[src/rtl/mux41_rr_sched.sv]
// mux41_rr_sched: round-robin, burst-bounded scheduler driving a MUX41's S1/S0/ENb
module mux41_rr_sched #(
  parameter int BURST_MAX = 8,
  parameter int CNT_W     = 8,
  parameter int GAP_EN    = 1
) (
  input  logic       clk,
  input  logic       rst,
  input  logic [3:0] req,
  output logic [3:0] gnt,
  output logic [1:0] sel,
  output logic       enb,
  output logic       busy
);
  typedef enum logic [1:0] {IDLE, GRANT, GAP} state_t;
  state_t             state_q, state_d;
  logic [3:0]         gnt_q, gnt_d;
  logic [1:0]         sel_q, sel_d, last_q, last_d, cur_q, cur_d;
  logic               enb_q, enb_d, busy_q, busy_d, rel;
  logic [CNT_W-1:0]   cnt_q, cnt_d;
  logic [2:0]         pick;
  // first requester after l in rotating order, l itself last; bit 2 = found
  function automatic logic [2:0] arb(input logic [3:0] r, input logic [1:0] l);
    logic [1:0] c;
    arb = 3'b000;
    for (int j = 4; j >= 1; j--) begin
      c = l + 2'(j);
      if (r[c]) arb = {1'b1, c};
    end
  endfunction
  // next-state: hold/extend a burst, release into GAP, or (re)arbitrate
  always_comb begin
    state_d = state_q;
    gnt_d   = gnt_q;
    sel_d   = sel_q;
    enb_d   = enb_q;
    cnt_d   = cnt_q;
    last_d  = last_q;
    cur_d   = cur_q;
    rel     = !req[cur_q] || cnt_q == CNT_W'(BURST_MAX);
    pick    = arb(req, state_q == GRANT ? cur_q : last_q);
    if (state_q == GRANT && !rel) begin
      cnt_d = cnt_q + 1'b1;
    end else if (state_q == GRANT && GAP_EN != 0) begin
      last_d  = cur_q;
      state_d = GAP;
      gnt_d   = 4'b0000;
      enb_d   = 1'b1;
    end else begin
      if (state_q == GRANT) last_d = cur_q;
      state_d = pick[2] ? GRANT : IDLE;
      gnt_d   = pick[2] ? 4'b0001 << pick[1:0] : 4'b0000;
      enb_d   = !pick[2];
      sel_d   = pick[2] ? pick[1:0] : sel_q;
      cur_d   = pick[2] ? pick[1:0] : cur_q;
      cnt_d   = pick[2] ? CNT_W'(1) : cnt_q;
    end
    busy_d = state_d != IDLE;
  end
  // all state and outputs registered; last=3 puts req[0] first after reset
  always_ff @(posedge clk or posedge rst) begin
    if (rst) begin
      state_q <= IDLE;
      gnt_q   <= 4'b0000;
      sel_q   <= 2'b00;
      enb_q   <= 1'b1;
      busy_q  <= 1'b0;
      cnt_q   <= '0;
      last_q  <= 2'd3;
      cur_q   <= 2'd0;
    end else begin
      state_q <= state_d;
      gnt_q   <= gnt_d;
      sel_q   <= sel_d;
      enb_q   <= enb_d;
      busy_q  <= busy_d;
      cnt_q   <= cnt_d;
      last_q  <= last_d;
      cur_q   <= cur_d;
    end
  end
  assign gnt  = gnt_q;
  assign sel  = sel_q;
  assign enb  = enb_q;
  assign busy = busy_q;
endmodule

[config.mk]
export PLATFORM = ihp-sg13g2
export DESIGN_NAME = mux41_rr_sched
export DESIGN_NICKNAME = d
export VERILOG_FILES = /design/src/rtl/mux41_rr_sched.sv
export SDC_FILE = /design/constraint.sdc
export NUM_CORES = 1
export LEC_CHECK = 0
export ABC_CLOCK_PERIOD_IN_PS = 2900
export CAP_MARGIN = 20
export CORE_AREA = 18 18 81 84
export CTS_BUF_LIST = sg13g2_buf_8
export DETAILED_ROUTE_END_ITERATION = 12
export DIE_AREA = 0 0 99 102
export DONT_BUFFER_PORTS = 1
export PLACE_DENSITY = 0.71
export SYNTH_ARGS = -nofsm -noshare
export SYNTH_HDL_FRONTEND = slang
export SYNTH_SLANG_ARGS = --single-unit
[constraint.sdc]
create_clock -name clk -period 2.9 [get_ports clk]
set_input_delay 0.29 -clock clk [delete_from_list [all_inputs] [get_ports clk]]
set_output_delay 0.29 -clock clk [all_outputs]
set_load 0.01 [all_outputs]
==> results.md, run 1 <==
* Setup bufs post-CTS at 0
* Pwr Total at 1.106 mW
* WL Metal3 at 1.433 mm
* Die area at 10100 um2
* Lkg Pwr at 119.6 nW
* VDD IR max at 2.850 mV
* Hold-fix buffers, CTS at 0
* Pin count of the biggest net entering global routing at 9
* Share of cells above drive strength 1 at 0.09302
* Min Tclk post-route at 1367 ps
* Endpoint class of the critical path: register
* WL/cell at 25.42 um
* Setup TNS Final at 0 ps
* TritonCTS clock tree: done
* CTS H-tree lvls at 2
* Yosys warns at 1
* Worst hold margin at 299.7 ps
* Antenna violations before repair at 0
* CP top delay family: simple AND/OR/NAND/NOR gates
* Most frequent cells after synthesis: dfrbpq_1, mux2_1, nand2_1
* Reg clk slew, reported paths at 20 ps
* Metal3 usage at 0.08250
* Psw at 306.9 uW
* Initial drt markers at 57
* Critical path depth in cells at 6
* CTS Buf Count at 5
* Worst Path Buf+Inv at 2
* Metal4 WL post-DR at 134 um
* CP arrival at 1390 ps
* Outcome: completed
* Mapped Nets at 129
* Clk buf depth at 2
* Main combinational cell family by area after synthesis: simple AND/OR/NAND/NOR gates
* Initial core utilization at 0.5213
* Final setup violation count at 0
* Power share of the combinational group at 0.329
* Total inserted antenna cells at 0
* Max-fanout violation count at 0
* First-pass GRT wire length at 5.536 mm
* Most used routing layer: Metal2
* #FFs+latches synth at 20
* Boundary pin count at 14
* Final core occ at 0.5462
* Metal2 Track Usage GR at 0.1213
* Vias in the first global route at 940
* Setup crit start kind: register
* Grt total ovfl at 0
* Vias at 859
* Metal2 WL at 1.711 mm
* Mux contribution to synthesized area at 0.1493
* Crit-path max cell delay at 220 ps
* Max transition margin at 0.8709
* Post-Syn Instances at 123
* Final Hold Violating Endpoints at 0
* Post-layout net count at 137
* Drc violations at 0
* Clk pwr share at 0.174
* P&R area growth vs syn at 4.774%
* CTS Root Cell: buf_8
* Post-Place Cells at 124
* RSZ-0062 raised after global routing: false
* Top post-synthesis cells by area: dfrbpq_1, mux2_1, nand2_1, o21ai_1, nor2_1
* All-layer global routing usage at 0.05100
* WP data required at 2920 ps
* Ordered list of cells on the worst path: nor2b_1, buf_1, nand3_1, buf_1, nor3_2, mux2_1
* Total routed wirelength at 3.279 mm
* CP max-delay cell: buf_1
* Worst skew pair latency at 140 ps
* Simple-gate portion of the synthesized area at 0.2309
* Die Y-Extent at 102 um
* Post-cts sizing count at 0
* First-pass DRT Iterations at 4
* Worst Tran Pin Value at 323.6 ps
* Max-slew violation count at 0
* Synth area leader: dfrbpq_1
* Post-detail-place hpwl at 2.561 mm
* Netlist Area Pre-Place at 2090 um2
* # Max-Cap Violations at 0
* R2R cell count at 6
* Floorplan row count at 17
* Tcrit/Tclk final at 0.4715
* CP Class: register to register
* Hold Path Depth at 2
* Worst min path class: primary input to register
* Post-synth cell types at 30
* Post-route ant nets at 0
* Most used cell, CP: buf_1
* Skew final at 1.799 ps
* Worst-path fanout max at 8
* DR vias/cell at 6.659
* Top-count cell post-synth: dfrbpq_1
* Core footprint at 4010 um2
* Grt Metal4 use at 0.004231
* Non-filler cells in the finished layout at 129
* Placer Congestion at 0.4943
* Pint at 799.2 uW
* Complex-gate fraction of the synthesized area at 0.09632
* Switching portion of total power at 0.2775
* IO Port Bufs at 0
* Synth Flop Type: dfrbpq_1
* Synth Area per Inst at 16.99 um2
* Clock Sinks at 20
* Die span in x at 99 um
* Post-synth top area share at 0.4688
* Sequential area share after synthesis at 0.4688
* N_taps at 0
* Peak Freq at 0.7313 GHz
* Seq pwr share at 0.497
* Pwr dens at 505.1 nW/um2
* Xor/xnor share of the synthesized area at 0
power by group through the flow:
stage,Sequential (mW),Clock [mW],Combinational (mW)
global route,0.561,0.206,0.405
finish,0.550,0.192,0.364
CTS,0.552,0.195,0.363
global placement,0.550,0,0.353
detailed placement,0.555,0,0.362
floorplan,0.532,0,0.331
through the flow:
step	worst slack, ps	area, um2
detailed placement	1547	2072
CTS	1536	2190
floorplan	1807	2090
global route	1416	2190
global placement	1616	2072
finish	1533	2190
area by class of cell:
type,count,area (um2)
fill,242,1820
multi-input combinational,88,996.1
sequential,20,979.8
clock buffer,5,117.9
inverter,11,59.88
timing repair buffer,5,36.29
cells by family after synthesis:
| family | after synthesis |
|---|---|
| mux | 16 |
| simple gates | 53 |
| buf+inv | 15 |
| compound gates | 19 |
| flops | 20 |
cell usage in the layout, fill, tap and decap left out, drive strengths merged, types with 6 or more instances in the layout:
master  synthesis  layout
mux2           15      15
inv            11      11
dfrbpq         20      20
nor3            6       6
nor2           11      11
buf             4      10
o21ai           9       9
nand2          12      12
routing by layer:
layer | vias up | part of all wire
Metal2 | 381 | 0.52
Metal1 | 456 | -
Metal4 | 0 | 0.041
Metal3 | 22 | 0.44
Metal5 | - | 0
worst reg2reg max path, stage delays in order (launching register included):
cell and delay [ps]:
dfrbpq_1 190, nor2b_1 140, buf_1 220, nand3_1 210
buf_1 200, nor3_2 120, mux2_1 170
path summary, 6_finish.rpt:
path,from,end,slack [ps]
setup reg to reg,state_q[0],cnt_q[7],1530
hold / removal,req[2],busy,300
max in group asynchronous,rst,cnt_q[1],1930
min in group asynchronous,rst,gnt[3],440
setup / recovery,state_q[0],cnt_q[7],1530
hold reg to reg,gnt[2],gnt[2],310
flip-flops by register name, indices dropped and copies added, names as in the netlist:
| register | count |
|---|---|
| enb | 1 |
| busy | 1 |
| last_q | 2 |
| cnt_q | 8 |
| cur_q | 2 |
| state_q | 2 |
| gnt | 4 |
No activity file was read; power rests on OpenSTA's default activity.
==> run 2: changes to the inputs <==
--- a/config.mk
+++ b/config.mk
@@ -5,14 +5,15 @@
 export SDC_FILE = /design/constraint.sdc
 export NUM_CORES = 1
 export LEC_CHECK = 0
-export ABC_CLOCK_PERIOD_IN_PS = 2900
+export ABC_AREA = 1
+export ABC_CLOCK_PERIOD_IN_PS = 1200
 export CAP_MARGIN = 20
 export CORE_AREA = 18 18 81 84
 export CTS_BUF_LIST = sg13g2_buf_8
 export DETAILED_ROUTE_END_ITERATION = 12
 export DIE_AREA = 0 0 99 102
 export DONT_BUFFER_PORTS = 1
-export PLACE_DENSITY = 0.71
+export PLACE_DENSITY = 0.76
 export SYNTH_ARGS = -nofsm -noshare
 export SYNTH_HDL_FRONTEND = slang
 export SYNTH_SLANG_ARGS = --single-unit
==> constraint.sdc (replaced) <==
create_clock -name clk -period 1.2 [get_ports clk]
set_input_delay 0.12 -clock clk [delete_from_list [all_inputs] [get_ports clk]]
set_output_delay 0.12 -clock clk [all_outputs]
set_load 0.01 [all_outputs]
==> results.md, run 2 <==
* Commonest non-fill, non-tap cells in the layout: buf_1, nand2_1, nand2_2
* Xor/xnor share of the synthesized area at 0.02020
* Skew final at 2.455 ps
* CTS Buf Count at 5
* Endpoint class of the critical path: register
* Die Y-Extent at 102 um
* WL/cell at 19.88 um
* Min Tclk post-route at 1261 ps
* Simple-gate portion of the synthesized area at 0.3939
* Max transition margin at 0.9159
* # Max-Cap Violations at 0
* Worst r2r src: state_q[1]
* CTS H-tree lvls at 2
* Grt total ovfl at 0
* Outcome: complete, but fails checks
* Clock Sinks at 20
* Top post-synthesis cells by area: dfrbpq_1, nand2_1, nand3_1, nor2_1, inv_1
* Initial core utilization at 0.5376
* Sequential area share after synthesis at 0.4545
* Top-count cell post-synth: nand2_1
* Reg clk slew, reported paths at 30 ps
* Most flops, register: cnt_q
* Worst Tran Pin Value at 211.0 ps
* #FFs+latches synth at 20
* Failing checks: setup timing
* Worst reg-to-reg setup slack at -60 ps
* Placed inst area at 2330 um2
* Post-detail-place hpwl at 3.008 mm
* Pin count of the biggest net entering global routing at 9
* Worst setup margin at -60.62 ps
* DR vias/cell at 5.610
* Post-Syn Instances at 165
* Main combinational cell family by area after synthesis: simple AND/OR/NAND/NOR gates
* Max-slew violation count at 0
* Worst min path class: primary input to async pin
* Die span in x at 99 um
* First-pass DRT Iterations at 4
* Crit path to: gnt[1]
* Core footprint at 4010 um2
* P&R area growth vs syn at 29.12%
* Final Hold Violating Endpoints at 0
* Most common library cell in the layout ignoring fill and taps: buf_1
* Boundary pin count at 14
* Worst-path fanout max at 8
* RSZ-0062 raised after global routing: true
* WP data required at 1220 ps
* Worst Path Buf+Inv at 1
* Synth Area per Inst at 13.06 um2
* Most used cell, CP: nand2_2
* TritonCTS clock tree: done
* Post-synth cell types at 17
* Initial drt markers at 65
* Crit-path max cell delay at 190 ps
* Yosys warns at 1
* Tcrit/Tclk final at 1.051
* Post-route ant nets at 0
* Most frequent cells after synthesis: nand2_1, dfrbpq_1, inv_1
* Antenna violations before repair at 0
* First-pass GRT wire length at 6.652 mm
* N_taps at 0
* Vias at 1195
* Crit path launch: state_q[1]
* Peak Freq at 0.7933 GHz
* Final instance area at 2783 um2
* Synth Flop Type: dfrbpq_1
* Max-fanout violation count at 0
* Total inserted antenna cells at 0
* Synth area leader: dfrbpq_1
* Ordered list of cells on the worst path: inv_4, nand2_2, nand2_2, nand2_2, xnor2_1, nor2_2, nor2_2, nand3_1, nand2_2, nand3_1, nand2_1
* Critical path depth in cells at 11
* CP Class: register to register
* Die area at 10100 um2
* Worst skew pair latency at 140 ps
* Max reg flops at 8
* Share of cells above drive strength 1 at 0.2958
* Total routed wirelength at 4.234 mm
* CP top delay family: simple AND/OR/NAND/NOR gates
* Mux contribution to synthesized area at 0
* Vias in the first global route at 1131
* R2R cell count at 11
* Netlist Area Pre-Place at 2156 um2
* Floorplan row count at 17
* IO Port Bufs at 0
* Drc violations at 0
* CP max-delay cell: dfrbpq_2
* RR Endpoint: gnt[1]
* Post-layout net count at 218
* Clk buf depth at 2
* Setup crit start kind: register
* CTS Root Cell: buf_8
* Complex-gate fraction of the synthesized area at 0.06734
* CP arrival at 1280 ps
* Final setup violation count at 15
* All-layer global routing usage at 0.06122
* Mapped Nets at 171
* Placer Congestion at 0.5245
* Post-synth top area share at 0.4545
-- run 2: timing repair --
item,CTS,global route
hold buffers,0,0
setup buffers,15,6
gates resized for setup,11,29
pin swaps,9,7
hold endpoints to repair,0,0
setup endpoints to repair,15,20
-- run 2: worst min-delay path by stage --
stage,start,to
3_3_place_gp,busy,busy
6_report,rst,cur_q[1]
4_1_cts,rst,cnt_q[3]
3_5_place_dp,gnt[1],gnt[1]
5_1_grt,rst,cnt_q[3]
2_1_floorplan,cnt_q[1],cnt_q[1]
-- run 2: cells by family (layout without fill, tap and decap cells) --
logic type | count (synthesis) | in the layout
XOR/XNOR | 3 | 3
buffers and inverters | 23 | 71
flip-flops | 20 | 20
AND/OR/NAND/NOR | 103 | 103
AO/OA/AOI/OAI | 16 | 16
-- run 2: area by class of cell --
class	instances	area (um2)
clock buffer	5	117.9
timing repair buffer	41	375.6
multi-input combinational	122	1154
sequential	20	987.0
fill	206	1227
inverter	22	132.5
clock inverter	3	16.33
-- run 2: metrics by stage --
| stage | hold WS, ps | util | std cells | TNS, ps | worst slack (ps) |
|---|---|---|---|---|---|
| after CTS | 251.7 | 0.6511 | 207 | -11.46 | -7.413 |
| after global routing | 252.3 | 0.6941 | 213 | -2459 | -178.9 |
| after floorplan | 277.8 | - | 165 | 0 | 34.98 |
| final | 248.0 | 0.6941 | 213 | -659.7 | -60.62 |
| after global placement | 298.7 | 0.5810 | 184 | 0 | 13.69 |
| after detailed placement | 307.0 | 0.5810 | 184 | -420.8 | -70.60 |
-- run 2: metal layers --
layer,global-route usage,share of wire,vias to the layer above,wire length [um]
Metal1,-,-,631,-
Metal4,0.01034,0.071,0,300
Metal5,0,0,-,0
Metal3,0.08175,0.37,39,1564
Metal2,0.1622,0.56,525,2370
Power of run 2 is not shown: default switching activity piles up to over one toggle a cycle in this logic, so the estimate is an artifact.
==> run 3: changes to the inputs <==
--- a/config.mk
+++ b/config.mk
@@ -6,14 +6,14 @@
 export NUM_CORES = 1
 export LEC_CHECK = 0
 export ABC_AREA = 1
-export ABC_CLOCK_PERIOD_IN_PS = 1200
+export ABC_CLOCK_PERIOD_IN_PS = 1300
 export CAP_MARGIN = 20
 export CORE_AREA = 18 18 81 84
 export CTS_BUF_LIST = sg13g2_buf_8
 export DETAILED_ROUTE_END_ITERATION = 12
 export DIE_AREA = 0 0 99 102
 export DONT_BUFFER_PORTS = 1
-export PLACE_DENSITY = 0.76
+export PLACE_DENSITY = 0.73
 export SYNTH_ARGS = -nofsm -noshare
 export SYNTH_HDL_FRONTEND = slang
 export SYNTH_SLANG_ARGS = --single-unit
==> constraint.sdc (replaced) <==
create_clock -name clk -period 1.3 [get_ports clk]
set_input_delay 0.065 -clock clk [delete_from_list [all_inputs] [get_ports clk]]
set_output_delay 0.065 -clock clk [all_outputs]
set_load 0.01 [all_outputs]
==> results.md, run 3 (synthesis results as in run 2) <==
* Peak Freq at 0.7695 GHz
* Worst setup margin at 0.4824 ps
* Clock Sinks at 20
* WP data required at 1320 ps
* RSZ-0062 raised after global routing: true
* Floorplan row count at 17
* Outcome: completed
* Metal3 usage at 0.07469
* # Max-Cap Violations at 0
* Pre-CTS WS at -29.00 ps
* Final setup violation count at 0
* Post-detail-place hpwl at 2.895 mm
* Metal4 WL post-DR at 273 um
* Tcrit/Tclk final at 0.9996
* Die Y-Extent at 102 um
* Die span in x at 99 um
* Metal2 WL at 2.120 mm
* Worst Tran Pin Value at 213.8 ps
* IO Port Bufs at 0
* Commonest non-fill, non-tap cells in the layout: nand2_1, inv_1, nand2_2, buf_1, nand3_1
* Core footprint at 4010 um2
* Max reg flops at 8
* Endpoint class of the critical path: register
* Most flops, register: cnt_q
* Most common library cell in the layout ignoring fill and taps: nand2_1
* Most used routing layer: Metal2
* CTS Buf Count at 5
* Hold-fix buffers, CTS at 0
* R2R cell count at 13
* TritonCTS clock tree: done
* Worst hold margin at 213.7 ps
* Die area at 10100 um2
* CTS H-tree lvls at 2
* WL Metal3 at 1.476 mm
* Placer Congestion at 0.4645
* Metal2 Track Usage GR at 0.1523
* CP arrival at 1320 ps
* All-layer global routing usage at 0.05569
* Vias in the first global route at 1053
* CP Class: register to register
* Grt total ovfl at 0
* CTS Root Cell: buf_8
* Post-route ant nets at 0
* Worst min path class: primary input to async pin
* Max transition margin at 0.9147
* Worst-path fanout max at 8
* N_taps at 0
* Initial core utilization at 0.5376
* WL/cell at 20.42 um
* Worst skew pair latency at 140 ps
* First-pass GRT wire length at 6.091 mm
* Grt Metal4 use at 0.004231
* Skew final at 2.339 ps
* Share of cells above drive strength 1 at 0.2158
* DR vias/cell at 6.079
* Vias at 1155
* Pin count of the biggest net entering global routing at 9
* Antenna violations before repair at 0
* Reg clk slew, reported paths at 30 ps
* First-pass DRT Iterations at 4
* Initial drt markers at 72
* Max-fanout violation count at 0
* Boundary pin count at 14
* Max-slew violation count at 0
* Post-layout net count at 198
* Min Tclk post-route at 1300 ps
* Total routed wirelength at 3.879 mm
* Clk buf depth at 2
* Drc violations at 0
* Setup crit start kind: register
* Final Hold Violating Endpoints at 0
* P&R area growth vs syn at 14.98%
* Total inserted antenna cells at 0
-- run 3: final timing paths --
check,from,end,slack (ps)
min in group clk,req[1],cnt_q[0],250
min reg2reg,cnt_q[0],cnt_q[0],300
max,state_q[1],gnt[0],0.5
min,rst,busy,210
max in group asynchronous,rst,cnt_q[4],810
max reg2reg,state_q[1],gnt[0],0.5
-- run 3: area by class of cell --
type,count,area (um2)
fill,221,1531
multi-input combinational,122,1085
sequential,20,987.0
timing repair buffer,21,157.9
inverter,22,130.6
clock buffer,5,117.9
-- run 3: metal layers --
layer | vias up | part of all wire
Metal2 | 521 | 0.55
Metal3 | 41 | 0.38
Metal5 | - | 0.0023
Metal1 | 591 | -
Metal4 | 2 | 0.070
-- run 3: critical path, stage by stage (launching register included) --
cell	delay, ps
dfrbpq_2	190
inv_4	30
nand2_2	80
nand2_2	60
nand2_2	140
xnor2_1	150
buf_1	80
nand2_1	30
nand2_1	50
nand2b_1	50
nand2_2	80
nor2_2	80
nand3_1	90
nand2_1	50
-- run 3: per-stage QoR --
stage	instances	TNS, ps	util	cell area (um2)
2_1_floorplan	165	0	-	2156
6_report	190	0	0.6181	2478
3_5_place_dp	177	-29.77	0.5597	2244
3_3_place_gp	177	0	0.5597	2244
5_1_grt	190	-902.4	0.6181	2478
4_1_cts	184	0	0.5932	2379
-- run 3: repair_timing --
action	4_1_cts	5_1_grt
pin swaps	1	7
setup buffers	2	6
gates resized for setup	1	18
endpoints found under the setup margin	9	17
endpoints found under the hold margin	0	0
Power of run 3 is left out for the same reason.
